This design was run with a modified .lib file in place of the original IHP SG13G2 PDK's. Gate delays, capacitances and power were changed (see the excerpt below), so these are not the results of the original IHP SG13G2. The PDK's .lef, .gds and wire RC files are unchanged.

[src/rtl/adder_arbiter.sv]
// adder_arbiter: round-robin front end for one shared add/sub datapath.
// One operation in flight; result returned on a valid/ready channel.
module adder_arbiter #(
  parameter int NUM_REQ = 4,
  parameter int WIDTH   = 64,
  parameter int IDW     = 2,
  parameter int CNTW    = 32
) (
  input  logic                     clk,
  input  logic                     rst_n,
  input  logic [NUM_REQ-1:0]       req_valid,
  output logic [NUM_REQ-1:0]       req_ready,
  input  logic [NUM_REQ*WIDTH-1:0] req_a,
  input  logic [NUM_REQ*WIDTH-1:0] req_b,
  input  logic [NUM_REQ-1:0]       req_sub,
  output logic                     rsp_valid,
  input  logic                     rsp_ready,
  output logic [IDW-1:0]           rsp_id,
  output logic [WIDTH-1:0]         rsp_sum,
  output logic                     rsp_ovf,
  output logic [CNTW-1:0]          op_count,
  output logic [CNTW-1:0]          ovf_count
);

  typedef enum logic [1:0] {
    IDLE,
    EXEC,
    RESP
  } state_e;

  typedef struct packed {
    logic [WIDTH-1:0] a;
    logic [WIDTH-1:0] b;
    logic             sub;
    logic [IDW-1:0]   id;
  } op_t;

  state_e           state_q;
  logic [IDW-1:0]   rr_ptr_q;
  op_t              op_q;
  logic             rsp_valid_q;
  logic [IDW-1:0]   rsp_id_q;
  logic [WIDTH-1:0] rsp_sum_q;
  logic             rsp_ovf_q;
  logic [CNTW-1:0]  op_cnt_q;
  logic [CNTW-1:0]  ovf_cnt_q;

  logic [IDW-1:0]   win_id;
  logic             win_vld;
  logic [IDW-1:0]   idx;
  logic [WIDTH-1:0] sel_a;
  logic [WIDTH-1:0] sel_b;

  // Scan from farthest to nearest so the entry after rr_ptr wins last.
  always_comb begin
    win_id  = '0;
    win_vld = 1'b0;
    idx     = '0;
    for (int k = NUM_REQ; k >= 1; k--) begin
      idx = IDW'((int'(rr_ptr_q) + k) % NUM_REQ);
      if (req_valid[idx]) begin
        win_id  = idx;
        win_vld = 1'b1;
      end
    end
  end

  always_comb begin
    req_ready = '0;
    if (state_q == IDLE && win_vld) begin
      req_ready[win_id] = 1'b1;
    end
  end

  assign sel_a = req_a[int'(win_id)*WIDTH +: WIDTH];
  assign sel_b = req_b[int'(win_id)*WIDTH +: WIDTH];

  logic [WIDTH-1:0] b_eff;
  logic [WIDTH-1:0] carry;
  logic [WIDTH-1:0] sum;
  logic             ovf;

  assign b_eff    = op_q.b ^ {WIDTH{op_q.sub}};
  assign carry[0] = op_q.sub;

  for (genvar i = 0; i < WIDTH; i++) begin : g_rc
    assign sum[i] = op_q.a[i] ^ b_eff[i] ^ carry[i];
    if (i < WIDTH-1) begin : g_c
      assign carry[i+1] = (op_q.a[i] & b_eff[i])
                        | (carry[i] & (op_q.a[i] ^ b_eff[i]));
    end
  end

  assign ovf = (op_q.a[WIDTH-1] == b_eff[WIDTH-1])
            && (sum[WIDTH-1] != op_q.a[WIDTH-1]);

  always_ff @(posedge clk or negedge rst_n) begin
    if (!rst_n) begin
      state_q     <= IDLE;
      rr_ptr_q    <= IDW'(NUM_REQ-1);
      op_q        <= '0;
      rsp_valid_q <= 1'b0;
      rsp_id_q    <= '0;
      rsp_sum_q   <= '0;
      rsp_ovf_q   <= 1'b0;
      op_cnt_q    <= '0;
      ovf_cnt_q   <= '0;
    end else begin
      unique case (state_q)
        IDLE: begin
          if (win_vld) begin
            op_q.a   <= sel_a;
            op_q.b   <= sel_b;
            op_q.sub <= req_sub[win_id];
            op_q.id  <= win_id;
            state_q  <= EXEC;
          end
        end
        EXEC: begin
          rsp_sum_q   <= sum;
          rsp_ovf_q   <= ovf;
          rsp_id_q    <= op_q.id;
          rsp_valid_q <= 1'b1;
          state_q     <= RESP;
        end
        RESP: begin
          if (rsp_ready) begin
            rsp_valid_q <= 1'b0;
            rr_ptr_q    <= rsp_id_q;
            op_cnt_q    <= op_cnt_q + 1'b1;
            ovf_cnt_q   <= ovf_cnt_q + CNTW'(rsp_ovf_q);
            state_q     <= IDLE;
          end
        end
        default: state_q <= IDLE;
      endcase
    end
  end

  assign rsp_valid = rsp_valid_q;
  assign rsp_id    = rsp_id_q;
  assign rsp_sum   = rsp_sum_q;
  assign rsp_ovf   = rsp_ovf_q;
  assign op_count  = op_cnt_q;
  assign ovf_count = ovf_cnt_q;

endmodule

[config.mk]
export PLATFORM = ihp-sg13g2
export DESIGN_NAME = adder_arbiter
export DESIGN_NICKNAME = d
export VERILOG_FILES = /design/src/rtl/adder_arbiter.sv
export SDC_FILE = /design/constraint.sdc
export NUM_CORES = 1
export LEC_CHECK = 0
export BUFFER_PORTS_ARGS = -buffer_cell sg13g2_buf_2
export CORE_ASPECT_RATIO = 0.9
export CORE_MARGIN = 24
export CORE_UTILIZATION = 40
export DETAILED_ROUTE_END_ITERATION = 10
export GPL_TIMING_DRIVEN = 0
export HOLD_SLACK_MARGIN = 0.1
export LIB_FILES = /design/modified/sg13g2_stdcell_typ_1p20V_25C.lib
export PLACE_DENSITY_LB_ADDON = 0.08
export SYNTH_ARGS = -nofsm -noshare
export SYNTH_HDL_FRONTEND = slang
export SYNTH_SLANG_ARGS = --single-unit
[constraint.sdc]
create_clock -name clk -period 5.5 [get_ports clk]
set_input_delay 0.825 -clock clk [delete_from_list [all_inputs] [get_ports clk]]
set_output_delay 0.825 -clock clk [all_outputs]
set_load 0.05 [all_outputs]
[ihp-sg13g2_excerpts/config.mk]
# Excerpt of ihp-sg13g2/config.mk
# A value set with ?= is a default, which the design's own settings replace.
export DONT_USE_CELLS += \
sg13g2_lgcp_1 \
sg13g2_sighold \
sg13g2_slgcp_1 \
sg13g2_dfrbp_2
export IO_PLACER_V ?= Metal2
export IO_PLACER_H ?= Metal3
export MIN_ROUTING_LAYER    ?= Metal2
export MAX_ROUTING_LAYER    ?= Metal5
[ihp-sg13g2_excerpts/tech.lef]
# Excerpt of ihp-sg13g2/lef/sg13g2_tech.lef
LAYER Metal1
  TYPE ROUTING ;
  DIRECTION HORIZONTAL ;
  PITCH 0.42 ;
  WIDTH 0.16 ;
END Metal1
LAYER Metal2
  TYPE ROUTING ;
  DIRECTION VERTICAL ;
  PITCH 0.48 ;
  WIDTH 0.20 ;
END Metal2
LAYER Metal3
  TYPE ROUTING ;
  DIRECTION HORIZONTAL ;
  PITCH 0.42 ;
  WIDTH 0.20 ;
END Metal3
LAYER Metal4
  TYPE ROUTING ;
  DIRECTION VERTICAL ;
  PITCH 0.48 ;
  WIDTH 0.20 ;
END Metal4
LAYER Metal5
  TYPE ROUTING ;
  DIRECTION HORIZONTAL ;
  PITCH 0.42 ;
  WIDTH 0.20 ;
END Metal5
# Excerpt of ihp-sg13g2/lef/sg13g2_stdcell.lef
SITE CoreSite
  CLASS CORE ;
  SIZE 0.48 BY 3.78 ;
END CoreSite
[ihp-sg13g2_excerpts/setRC.tcl]
# Excerpt of ihp-sg13g2/setRC.tcl
# Resistance in kohm and capacitance in pF, per um of wire. Final timing uses extracted values instead.
set_layer_rc -layer Metal2 -resistance 2.53519E-03 -capacitance 1.69121E-04
set_layer_rc -layer Metal3 -resistance 1.54329E-03 -capacitance 1.82832E-04
set_layer_rc -layer Metal4 -resistance 6.31424E-04 -capacitance 1.66454E-04
set_layer_rc -layer Metal5 -resistance 6.84051E-04 -capacitance 8.57431E-05
set_wire_rc -signal -resistance 2.07259E-03 -capacitance 1.73072E-04
set_wire_rc -clock -resistance 2.48603E-03 -capacitance 1.44812E-04
[ihp-sg13g2_excerpts/modified/cells.lib]
/* Modified .lib (not the original IHP SG13G2 values) */
/* Excerpt of the modified library that the flow read. Cells: for some kinds of gate, the type with
   the most total area after synthesis. Some cells of the worst setup path after synthesis are
   included. Delay tables are given for some arcs of that path, cut to the rows and columns near its
   slews and loads. Of an arc's conditions, only those that set its delay on the path are kept. The
   other tables are samples, cut to their first index points. Everything else is left out. */
/* /design/modified/sg13g2_stdcell_typ_1p20V_25C.lib (modified) */
library (sg13g2_stdcell_typ_1p20V_25C) {
  delay_model : table_lookup;
  capacitive_load_unit (1,pf);
  leakage_power_unit : "1pW";
  time_unit : "1ns";
  voltage_unit : "1V";
  nom_voltage : 1.2;
  power_lut_template (POWER_7x7ds1) {
    variable_1 : input_transition_time;
    variable_2 : total_output_net_capacitance;
  }
  lu_table_template (TIMING_DELAY_7x7ds1) {
    variable_1 : input_net_transition;
    variable_2 : total_output_net_capacitance;
  }
  power_lut_template (passive_POWER_7x1ds1) {
    variable_1 : input_transition_time;
  }
  cell (sg13g2_a21oi_1) {
    area : 9.072;
    cell_leakage_power : 112.187;
    pin (Y) {
      direction : "output";
      function : "!((A1*A2)+B1)";
      max_capacitance : 0.3;
    }
    pin (A1) {
      direction : "input";
      capacitance : 0.00334545;
      rise_capacitance : 0.00331437;
      fall_capacitance : 0.00337653;
    }
    pin (A2) {
      direction : "input";
      capacitance : 0.00338493;
      rise_capacitance : 0.00343636;
      fall_capacitance : 0.00333351;
    }
    pin (B1) {
      direction : "input";
      capacitance : 0.0031949;
      rise_capacitance : 0.00327317;
      fall_capacitance : 0.00311665;
    }
  }
  cell (sg13g2_a221oi_1) {
    area : 14.5152;
    pin (Y) {
      direction : "output";
      function : "!((A1*A2)+(B1*B2)+C1)";
      max_capacitance : 0.3;
      timing () {
        related_pin : "B1";
        timing_sense : negative_unate;
        timing_type : combinational;
        when : "(A1 * !A2 * B2 * !C1)";
        cell_fall (TIMING_DELAY_7x7ds1) {
          index_1 ("0.0966, 0.174");
          index_2 ("0.001, 0.0234");
          values ( \
            "0.0919099, 0.217612", \
            "0.115799, 0.262062" \
          );
        }
      }
    }
    pin (A1) {
      direction : "input";
      capacitance : 0.00329287;
      rise_capacitance : 0.00326479;
      fall_capacitance : 0.00332095;
    }
    pin (A2) {
      direction : "input";
      capacitance : 0.00333274;
      rise_capacitance : 0.00338634;
      fall_capacitance : 0.00327915;
    }
    pin (B1) {
      direction : "input";
      capacitance : 0.00324623;
      rise_capacitance : 0.00323699;
      fall_capacitance : 0.00325546;
    }
    pin (B2) {
      direction : "input";
      capacitance : 0.00335285;
      rise_capacitance : 0.00342463;
      fall_capacitance : 0.00328109;
    }
    pin (C1) {
      direction : "input";
      capacitance : 0.00317005;
      rise_capacitance : 0.00325604;
      fall_capacitance : 0.00308406;
    }
  }
  cell (sg13g2_and2_1) {
    area : 9.072;
    cell_leakage_power : 173.389;
    pin (X) {
      direction : "output";
      function : "(A*B)";
      max_capacitance : 0.3;
    }
    pin (A) {
      direction : "input";
      capacitance : 0.00320363;
      rise_capacitance : 0.00320591;
      fall_capacitance : 0.00320133;
    }
    pin (B) {
      direction : "input";
      capacitance : 0.00319551;
      rise_capacitance : 0.00326277;
      fall_capacitance : 0.00312825;
    }
  }
  cell (sg13g2_and3_1) {
    area : 12.7008;
    pin (X) {
      direction : "output";
      function : "(A*B*C)";
      max_capacitance : 0.3;
      timing () {
        related_pin : "C";
        timing_sense : positive_unate;
        timing_type : combinational;
        cell_fall (TIMING_DELAY_7x7ds1) {
          index_1 ("0.0186, 0.0966");
          index_2 ("0.001, 0.0234");
          values ( \
            "0.0898622, 0.16615", \
            "0.139877, 0.2171" \
          );
        }
      }
    }
    pin (A) {
      direction : "input";
      capacitance : 0.00319501;
      rise_capacitance : 0.00318604;
      fall_capacitance : 0.00320397;
    }
    pin (B) {
      direction : "input";
      capacitance : 0.00316816;
      rise_capacitance : 0.00322123;
      fall_capacitance : 0.00311509;
    }
    pin (C) {
      direction : "input";
      capacitance : 0.00317832;
      rise_capacitance : 0.00324653;
      fall_capacitance : 0.00311012;
    }
  }
  cell (sg13g2_buf_1) {
    area : 7.2576;
    cell_leakage_power : 179.817;
    pin (X) {
      direction : "output";
      function : "A";
      max_capacitance : 0.3;
    }
    pin (A) {
      direction : "input";
      capacitance : 0.0026029;
      rise_capacitance : 0.00263664;
      fall_capacitance : 0.00256916;
    }
  }
  cell (sg13g2_buf_8) {
    area : 23.5872;
    pin (X) {
      direction : "output";
      function : "A";
      max_capacitance : 2.4;
      timing () {
        related_pin : "A";
        timing_sense : positive_unate;
        timing_type : combinational;
        cell_rise (TIMING_DELAY_7x7ds1) {
          index_1 ("0.0186, 0.0966");
          index_2 ("0.001, 0.1872");
          values ( \
            "0.0514008, 0.118414", \
            "0.0861842, 0.154279" \
          );
        }
      }
    }
    pin (A) {
      direction : "input";
      capacitance : 0.00985065;
      rise_capacitance : 0.0100152;
      fall_capacitance : 0.00968613;
    }
  }
  cell (sg13g2_dfrbpq_1) {
    area : 48.9888;
    cell_leakage_power : 469.675;
    pin (Q) {
      direction : "output";
      function : "IQ";
      max_capacitance : 0.3;
      timing () {
        related_pin : "CLK";
        timing_sense : non_unate;
        timing_type : rising_edge;
        cell_fall (TIMING_DELAY_7x7ds1) {
          index_1 ("0.0186, 0.0966, 0.174");
          index_2 ("0.001, 0.0234");
          values ( \
            "0.126514, 0.171477", \
            "0.157353, 0.202419", \
            "0.178085, 0.223128" \
          );
        }
      }
    }
    pin (CLK) {
      direction : "input";
      capacitance : 0.00279738;
      rise_capacitance : 0.00299904;
      fall_capacitance : 0.0025621;
      internal_power () {
        rise_power (passive_POWER_7x1ds1) {
          index_1 ("0.0186, 0.0966");
          values ( \
            "0.00850604, 0.00820859" \
          );
        }
      }
    }
    pin (D) {
      direction : "input";
      capacitance : 0.00143382;
      rise_capacitance : 0.00142363;
      fall_capacitance : 0.00144402;
    }
    pin (RESET_B) {
      direction : "input";
      capacitance : 0.00513753;
      rise_capacitance : 0.00514756;
      fall_capacitance : 0.00512916;
    }
    ff (IQ,IQN) {
      clear : "RESET_B'";
      clocked_on : "CLK";
      next_state : "D";
    }
  }
  cell (sg13g2_inv_1) {
    area : 5.4432;
    cell_leakage_power : 91.3546;
    pin (Y) {
      direction : "output";
      function : "!(A)";
      max_capacitance : 0.3;
      timing () {
        related_pin : "A";
        timing_sense : negative_unate;
        timing_type : combinational;
        cell_rise (TIMING_DELAY_7x7ds1) {
          index_1 ("0.0186, 0.0966");
          index_2 ("0.001, 0.0234");
          values ( \
            "0.0257059, 0.106121", \
            "0.0497917, 0.159224" \
          );
        }
      }
    }
    pin (A) {
      direction : "input";
      capacitance : 0.00352696;
      rise_capacitance : 0.00359062;
      fall_capacitance : 0.00346332;
    }
  }
  cell (sg13g2_mux4_1) {
    area : 38.1024;
    cell_leakage_power : 539.371;
    pin (X) {
      direction : "output";
      function : "(A0*(!S0*!S1))+(A1*(S0*!S1))+(A2*(!S0*S1))+(A3*(S0*S1))";
      max_capacitance : 0.3;
      timing () {
        related_pin : "A2";
        timing_sense : positive_unate;
        timing_type : combinational;
        cell_fall (TIMING_DELAY_7x7ds1) {
          index_1 ("0.0186, 0.0966, 0.174");
          index_2 ("0.001, 0.0234");
          values ( \
            "0.203861, 0.30112", \
            "0.242195, 0.339467", \
            "0.272564, 0.370081" \
          );
        }
      }
      internal_power () {
        related_pin : "S1";
        rise_power (POWER_7x7ds1) {
          index_1 ("0.0186, 0.0966, 0.174");
          index_2 ("0.001, 0.0234, 0.039");
          values ( \
            "0.00498243, 0.0051829, 0.00521352", \
            "0.00517901, 0.00542182, 0.00543777", \
            "0.00536122, 0.00554487, 0.00559311" \
          );
        }
      }
    }
    pin (A0) {
      direction : "input";
      capacitance : 0.00303282;
      rise_capacitance : 0.00308021;
      fall_capacitance : 0.00298542;
    }
    pin (A1) {
      direction : "input";
      capacitance : 0.00300812;
      rise_capacitance : 0.0030526;
      fall_capacitance : 0.00296364;
    }
    pin (A2) {
      direction : "input";
      capacitance : 0.00303134;
      rise_capacitance : 0.00307685;
      fall_capacitance : 0.00298584;
    }
    pin (A3) {
      direction : "input";
      capacitance : 0.00309866;
      rise_capacitance : 0.0031429;
      fall_capacitance : 0.00305442;
    }
    pin (S0) {
      direction : "input";
      capacitance : 0.00899117;
      rise_capacitance : 0.0107154;
      fall_capacitance : 0.00726692;
    }
    pin (S1) {
      direction : "input";
      capacitance : 0.00546967;
      rise_capacitance : 0.0055299;
      fall_capacitance : 0.00540945;
    }
  }
  cell (sg13g2_nand2_1) {
    area : 7.2576;
    cell_leakage_power : 85.3079;
    pin (Y) {
      direction : "output";
      function : "!(A*B)";
      max_capacitance : 0.3;
    }
    pin (A) {
      direction : "input";
      capacitance : 0.00245304;
      rise_capacitance : 0.00248849;
      fall_capacitance : 0.00241759;
    }
    pin (B) {
      direction : "input";
      capacitance : 0.0025314;
      rise_capacitance : 0.00263163;
      fall_capacitance : 0.00243117;
    }
  }
  cell (sg13g2_nand4_1) {
    area : 10.8864;
    pin (Y) {
      direction : "output";
      function : "!(A*B*C*D)";
      max_capacitance : 0.3;
      timing () {
        related_pin : "C";
        timing_sense : negative_unate;
        timing_type : combinational;
        cell_fall (TIMING_DELAY_7x7ds1) {
          index_1 ("0.0186, 0.0966, 0.174");
          index_2 ("0.001, 0.0234");
          values ( \
            "0.0736464, 0.239116", \
            "0.0975012, 0.267005", \
            "0.11417, 0.291248" \
          );
        }
      }
    }
    pin (A) {
      direction : "input";
      capacitance : 0.00244038;
      rise_capacitance : 0.0024671;
      fall_capacitance : 0.00241364;
    }
    pin (B) {
      direction : "input";
      capacitance : 0.00255879;
      rise_capacitance : 0.00264093;
      fall_capacitance : 0.00247664;
    }
    pin (C) {
      direction : "input";
      capacitance : 0.00257471;
      rise_capacitance : 0.00266766;
      fall_capacitance : 0.00248176;
    }
    pin (D) {
      direction : "input";
      capacitance : 0.00254944;
      rise_capacitance : 0.00265308;
      fall_capacitance : 0.00244581;
    }
  }
  cell (sg13g2_nor2_1) {
    area : 7.2576;
    cell_leakage_power : 127.702;
    pin (Y) {
      direction : "output";
      function : "!(A+B)";
      max_capacitance : 0.3;
    }
    pin (A) {
      direction : "input";
      capacitance : 0.00316231;
      rise_capacitance : 0.00313267;
      fall_capacitance : 0.00319195;
    }
    pin (B) {
      direction : "input";
      capacitance : 0.00303582;
      rise_capacitance : 0.00311248;
      fall_capacitance : 0.00295915;
    }
  }
  cell (sg13g2_nor4_2) {
    area : 21.7728;
    pin (Y) {
      direction : "output";
      function : "!(A+B+C+D)";
      max_capacitance : 0.6;
      timing () {
        related_pin : "A";
        timing_sense : negative_unate;
        timing_type : combinational;
        cell_rise (TIMING_DELAY_7x7ds1) {
          index_1 ("0.0186, 0.0966");
          index_2 ("0.001, 0.0468");
          values ( \
            "0.111204, 0.386114", \
            "0.13666, 0.41212" \
          );
        }
      }
    }
    pin (A) {
      direction : "input";
      capacitance : 0.00598924;
      rise_capacitance : 0.00592004;
      fall_capacitance : 0.00605842;
    }
    pin (B) {
      direction : "input";
      capacitance : 0.00594585;
      rise_capacitance : 0.0059278;
      fall_capacitance : 0.00596388;
    }
    pin (C) {
      direction : "input";
      capacitance : 0.00589894;
      rise_capacitance : 0.00592816;
      fall_capacitance : 0.00586973;
    }
    pin (D) {
      direction : "input";
      capacitance : 0.00575533;
      rise_capacitance : 0.00594743;
      fall_capacitance : 0.00556323;
    }
  }
  cell (sg13g2_o21ai_1) {
    area : 9.072;
    cell_leakage_power : 129.173;
    pin (Y) {
      direction : "output";
      function : "!((A1+A2)*B1)";
      max_capacitance : 0.3;
      timing () {
        related_pin : "A2";
        timing_sense : negative_unate;
        timing_type : combinational;
        cell_rise (TIMING_DELAY_7x7ds1) {
          index_1 ("0.0186, 0.0966");
          index_2 ("0.001, 0.0234");
          values ( \
            "0.0900651, 0.333201", \
            "0.135362, 0.388068" \
          );
        }
      }
    }
    pin (A1) {
      direction : "input";
      capacitance : 0.00286582;
      rise_capacitance : 0.00294455;
      fall_capacitance : 0.00278708;
    }
    pin (A2) {
      direction : "input";
      capacitance : 0.00283951;
      rise_capacitance : 0.00299841;
      fall_capacitance : 0.00268061;
    }
    pin (B1) {
      direction : "input";
      capacitance : 0.00272819;
      rise_capacitance : 0.00280468;
      fall_capacitance : 0.00265169;
    }
  }
  cell (sg13g2_or2_1) {
    area : 9.072;
    cell_leakage_power : 128.682;
    pin (X) {
      direction : "output";
      function : "(A+B)";
      max_capacitance : 0.3;
      timing () {
        related_pin : "A";
        timing_sense : positive_unate;
        timing_type : combinational;
        cell_fall (TIMING_DELAY_7x7ds1) {
          index_1 ("0.0186, 0.0966");
          index_2 ("0.001, 0.0234");
          values ( \
            "0.107565, 0.182556", \
            "0.141622, 0.217567" \
          );
        }
      }
    }
    pin (A) {
      direction : "input";
      capacitance : 0.00303656;
      rise_capacitance : 0.00302494;
      fall_capacitance : 0.00304817;
    }
    pin (B) {
      direction : "input";
      capacitance : 0.00282546;
      rise_capacitance : 0.00288922;
      fall_capacitance : 0.00276168;
    }
  }
  cell (sg13g2_xnor2_1) {
    area : 14.5152;
    cell_leakage_power : 307.732;
    pin (Y) {
      direction : "output";
      function : "!(A^B)";
      max_capacitance : 0.3;
      timing () {
        related_pin : "A";
        timing_sense : non_unate;
        timing_type : combinational;
        cell_rise (TIMING_DELAY_7x7ds1) {
          index_1 ("0.0186, 0.0966, 0.174");
          index_2 ("0.001, 0.0234");
          values ( \
            "0.0489565, 0.167773", \
            "0.073744, 0.196725", \
            "0.0891425, 0.22173" \
          );
        }
      }
      internal_power () {
        related_pin : "B";
        rise_power (POWER_7x7ds1) {
          index_1 ("0.0186, 0.0966, 0.174");
          index_2 ("0.001, 0.0234");
          values ( \
            "0.00787511, 0.00784238", \
            "0.0075413, 0.00769737", \
            "0.00754682, 0.00771117" \
          );
        }
      }
    }
    pin (A) {
      direction : "input";
      capacitance : 0.00489096;
      rise_capacitance : 0.00491983;
      fall_capacitance : 0.00486208;
    }
    pin (B) {
      direction : "input";
      capacitance : 0.00442683;
      rise_capacitance : 0.00444536;
      fall_capacitance : 0.0044083;
    }
  }
}
# results with the modified .lib
# Use of the excerpt's cells after synthesis
# synth_cell_usage
cell,count,area_um2
dfrbpq_1,267,13080.0
mux4_1,130,4953.3
xnor2_1,179,2598.2
o21ai_1,231,2095.6
nand2_1,219,1589.4
buf_1,186,1349.9
a21oi_1,100,907.2
nor2_1,104,754.8
and2_1,47,426.4
inv_1,70,381.0
a221oi_1,25,362.9
and3_1,24,304.8
or2_1,21,190.5
nand4_1,15,163.3
buf_8,6,141.5
nor4_2,1,21.8
other types (21),471,5842.8
all cells,2096,35163.5

# Cell delays on the worst setup path before layout
# Ideal clock, no wire load.
# synth_launch
path_type,flip-flop to flip-flop
launch_clk_at_ns,0.0000
# synth_arcs
cell,arc,edge_in_out,in_slew_ns,load_cap_pF,cell_delay_ns
dfrbpq_1,CLK to Q,rise to fall,0.0000,0.0097,0.1366
buf_8,A to X,fall to fall,0.0323,0.0294,0.0732
nor2b_2,B_N to Y,fall to fall,0.0248,0.0083,0.0825
o21ai_1,A2 to Y,fall to rise,0.0308,0.0059,0.1502
nand4_1,C to Y,rise to fall,0.1468,0.0030,0.1236
buf_2,A to X,fall to fall,0.0754,0.0088,0.0903
or2_1,A to X,fall to fall,0.0266,0.0055,0.1261
a21o_1,A2 to X,fall to fall,0.0418,0.0031,0.1379
and3_1,C to X,fall to fall,0.0335,0.0041,0.1099
buf_4,A to X,fall to fall,0.0337,0.0122,0.0713
o21ai_1,A1 to Y,fall to rise,0.0230,0.0032,0.1296
a221oi_1,B1 to Y,rise to fall,0.1287,0.0041,0.1203
[21 not listed],n/a,n/a,n/a,n/a,n/a
a22oi_1,A1 to Y,rise to fall,0.0659,0.0061,0.1030
nor4_2,A to Y,fall to rise,0.0871,0.0118,0.1983
a21oi_2,A2 to Y,rise to fall,0.1634,0.0090,0.1249
o21ai_1,A1 to Y,fall to rise,0.0735,0.0091,0.2222
or2_1,B to X,rise to rise,0.1986,0.0100,0.1621
buf_8,A to X,rise to rise,0.0649,0.0200,0.0790
o21ai_1,A1 to Y,rise to fall,0.0236,0.0041,0.0942
buf_4,A to X,fall to fall,0.0724,0.0145,0.0899
nor3_1,C to Y,fall to rise,0.0257,0.0029,0.0747
o21ai_1,A1 to Y,rise to fall,0.0881,0.0030,0.1222
mux4_1,A2 to X,fall to fall,0.0691,0.0027,0.2360
o21ai_1,A2 to Y,fall to rise,0.0464,0.0014,0.1109
# synth_path_end
arrival_ns,5.7062
required_time_ns,5.3863
setup_slack_ns,-0.3200

# results with the modified .lib
==> qor.log <==
INFO  status         result_of_the_run=complete, but fails checks
INFO  status         failed_checks=setup timing
INFO  routing        detail-route-antenna-nets=0
INFO  min_path       hold-path-cell-count=1
INFO  floorplanning  die_h=329.3microns
INFO  routing        wl_metal3=56.09mm
INFO  worst_setup_path critical_path_arrival=7.00ns
INFO  worst_setup_path setup.worst_path.end_class=flip-flop
INFO  logic_synthesis yosysWarnings=1
INFO  routing        drtPass1Iterations=4
INFO  routing        via_per_inst=6.312
INFO  cts            htree_num_levels=3
INFO  sta            timing_worst_slew_pin_value=0.6271ns
INFO  cts            cts_bufs_inserted=43
INFO  logic_synthesis netlist_top_cells_area=dfrbpq_1, mux4_1, xnor2_1
INFO  routing        drt-total-wl=119.6mm
INFO  place          hpwl=100.7mm
INFO  logic_synthesis synth_area=35160squm
INFO  global_route   grtUsageTotal=12.59%
INFO  cts            tritoncts=done
INFO  worst_setup_path path_common_cell=o21ai_1
INFO  worst_setup_path timing.rr.end=rsp_ovf$_DFFE_PN0P_
INFO  sta            setup-violations-final=9
INFO  global_route   global_route_total_overflow=0
INFO  global_route   antenna_found_initial=1
INFO  cts            clkTransAtPathRegs=0.02ns
INFO  floorplanning  core.rowCount=73
INFO  routing        route.metal4.wl=3.933mm
INFO  finish         final.fill_count=4899
INFO  place          place_inst=2918
INFO  cts            cts_root_buf=buf_16
INFO  worst_setup_path critical_path_class=reg2reg
INFO  floorplanning  die-area=118700squm
INFO  finish         nets=3529
INFO  cts            cts.sinks=267
INFO  sta            layout_setup_ws=-1.341ns
INFO  logic_synthesis post-synth-top-area-fraction=37.20%
INFO  global_route   wire_length_of_the_first_global_routing_pass=165.8mm
INFO  sta            fmax=0.1462GHz
INFO  floorplanning  fp.coreArea=86230squm
INFO  logic_synthesis seq_area_frac_synth=37.20%
INFO  pwr            total_power_of_the_final_layout=13.48mW
INFO  floorplanning  tapcell.inserted=0
INFO  global_route   largest_net_degree_at_the_start_of_global_routing=11
INFO  logic_synthesis yosys_register_bits=267
INFO  global_route   first_global_vias=19762
INFO  logic_synthesis synth_fp_nets=2619
INFO  finish         antenna_cells=0
INFO  worst_setup_path worstRegToRegCells=50
INFO  pwr            power_density=297.8nW/um^2
INFO  place          place.port_buffers=658
INFO  min_path       worst_hold_path_ep=ovf_count[31]$_DFFE_PN0P_
INFO  worst_setup_path critical_path_required=5.66ns
INFO  floorplanning  die_width=360.5microns
INFO  finish         finish.cell_count_without_fillers=3011
INFO  sta            grt_setup_unrepaired=true
INFO  place          gpl.final_weighted_congestion=0.6411
INFO  min_path       timing.hold.worst.class=reg2reg
INFO  logic_synthesis synthFlopType=dfrbpq_1
INFO  logic_synthesis synth.distinct_cells=37
INFO  logic_synthesis synth_top_cell_by_area=dfrbpq_1
INFO  logic_synthesis syn_area_per_cell=16.78squm
INFO  finish         proportion_of_layout_cells_with_a_drive_suffix_above_1=26.83%
INFO  routing        metal2_length=59.57mm
INFO  sta            max_slew_margin=74.99%
INFO  pwr            cellLeakagePower=4677nW
INFO  logic_synthesis syn-instance-count=2096
INFO  finish         area_overhead_of_the_layout_relative_to_synthesis=28.77%
INFO  sta            post-route-period-util=124.4%
INFO  worst_setup_path path_max_fanout=8
INFO  sta            number_of_max_fanout_violations_in_the_final_report=0
INFO  routing        drc_errors=0
INFO  cts            clk_path_buf_depth=3
INFO  pwr            ir_worst_vdd=16260uV
INFO  worst_setup_path timing.reg2reg.setup_slack=-1.34ns
INFO  sta            timing_hold_violations_final=0
INFO  routing        detailedRoute.firstIterationViolations=963
INFO  sta            slew_violations=0
INFO  cts            clock_latency=0.26ns
INFO  floorplanning  initial_core_util=40.78%
INFO  sta            worst_clock_skew=0.005495ns
INFO  sta            finalWorstPathRequiredPeriod=6.841ns
INFO  routing        route.detailed.wl_per_inst=39.73microns
INFO  worst_setup_path start_kind=flip-flop
INFO  routing        via_count=19006
INFO  flow_run       cap_violations=0
INFO  worst_setup_path cp_peak_stage_delay=0.28ns
INFO  worst_setup_path r2r-start=op_q[78]$_DFFE_PN0P_
INFO  floorplanning  ioPinCount=659
INFO  finish         final_core_util=52.52%
INFO  min_path       hold_start=ovf_count[31]$_DFFE_PN0P_
INFO  worst_setup_path worst_path_max_delay_cell=a221oi_1
layer usage:
metal	part of all wire (%)	vias up	GRT usage, %
Metal5	0.030	-	0
Metal4	3.3	6	0.5002
Metal3	47	515	21.48
Metal2	50	9005	29.19
Metal1	-	9480	-
critical path: cells and delay by family (launching register included):
kind	cells	cell delay, ns
flops	1	0.13
simple gates	8	0.74
mux	1	0.26
buf+inv	19	2.05
compound gates	22	3.50
state kept, by name, indices dropped and copies added (netlist names):
name and flops:
op_q 130, rsp_sum 64, op_count 32, ovf_count 32
rr_ptr_q 2, rsp_id 2, state_q 2, carry 1
rsp_ovf 1, rsp_valid 1
through the flow:
stage / setup TNS (ns) / hold slack (ns) / area (sq um) / setup WS [ns]
3_3_place_gp: -5.713 / 0.2239 / 41160 / -1.138
2_1_floorplan: -0.2721 / 0.2411 / 35190 / -0.1721
4_1_cts: -9.046 / 0.2308 / 44690 / -1.493
3_5_place_dp: -23.51 / 0.2253 / 42350 / -2.602
5_1_grt: -12.42 / 0.2351 / 45280 / -1.853
6_report: -7.213 / 0.2273 / 45280 / -1.341
layout make-up:
cell class | count | area (sq um) | area share, %
repair buffers | 866 | 7760 | 17.14
multi-input cells | 1526 | 19830 | 43.80
flip-flops and latches | 267 | 13080 | 28.89
plain buffers | 230 | 1972 | 4.355
clock inverters | 1 | 10.89 | 0.02404
inverters | 72 | 402.8 | 0.8895
clock buffers | 49 | 2223 | 4.908
cell families (layout without fill, tap and decap cells):
logic type	Yosys count	after routing	synth area share, %
simple gates	639	639	15.52
compound gates	420	420	11.70
buf+inv	303	1218	6.630
flops	267	267	37.20
xor+xnor	245	245	10.11
mux	222	222	18.84
where the power goes:
part / switching, mW / total [mW] / internal [mW]
combinational: 4.94 / 8.47 / 3.53
sequential: 0.224 / 3.12 / 2.89
clock: 0.685 / 1.90 / 1.21
total: 5.85 / 13.5 / 7.63
cell usage in the layout, fill, tap and decap left out, types with 2 or more instances in the layout:
cell / instances
nor2b_1: 25
and3_1: 24
buf_8: 18
xnor2_1: 179
buf_2: 688
mux4_1: 130
and2_1: 47
or3_1: 8
a21o_1: 24
o21ai_1: 231
nor4_1: 4
nand2_2: 2
and4_1: 6
nand3_1: 57
nand4_1: 15
nand3b_1: 9
buf_16: 51
buf_4: 22
xor2_1: 66
nor2b_2: 2
buf_1: 366
nand2b_1: 55
a21oi_1: 94
or2_1: 21
nor2_2: 6
dfrbpq_1: 266
nand2_1: 217
a22oi_1: 37
inv_4: 3
inv_1: 70
a21oi_2: 9
nor2_1: 99
mux2_1: 91
nor3_1: 37
a221oi_1: 25
nor3_2: 3
synth_stat cells (25+ instances only):
| master | instances |
|---|---|
| a21oi_1 | 100 |
| a221oi_1 | 25 |
| a22oi_1 | 37 |
| and2_1 | 47 |
| buf_1 | 186 |
| dfrbpq_1 | 267 |
| inv_1 | 70 |
| mux2_1 | 91 |
| mux4_1 | 130 |
| nand2_1 | 219 |
| nand2b_1 | 56 |
| nand3_1 | 57 |
| nor2_1 | 104 |
| nor2b_1 | 25 |
| nor3_1 | 39 |
| o21ai_1 | 231 |
| xnor2_1 | 179 |
| xor2_1 | 66 |
what timing repair did:
action	in CTS	in global routing
hold buffers	0	0
pin swaps	11	65
endpoints found under the setup margin	23	15
gates resized for setup	20	53
setup buffers	6	38
worst max path at each step:
stage	cells after the start	to	start	slack, ns
floorplan	44	rsp_ovf$_DFFE_PN0P_	op_q[8]$_DFFE_PN0P_	-0.17
global placement	43	rsp_ovf$_DFFE_PN0P_	carry[0]$_DFFE_PN0P_	-1.14
detailed placement	50	rsp_ovf$_DFFE_PN0P_	carry[0]$_DFFE_PN0P_	-2.60
CTS	52	rsp_ovf$_DFFE_PN0P_	carry[0]$_DFFE_PN0P_	-1.49
global route	46	rsp_ovf$_DFFE_PN0P_	op_q[78]$_DFFE_PN0P_	-1.85
finish	50	rsp_ovf$_DFFE_PN0P_	op_q[78]$_DFFE_PN0P_	-1.34
No activity file was read; power rests on OpenSTA's default activity.
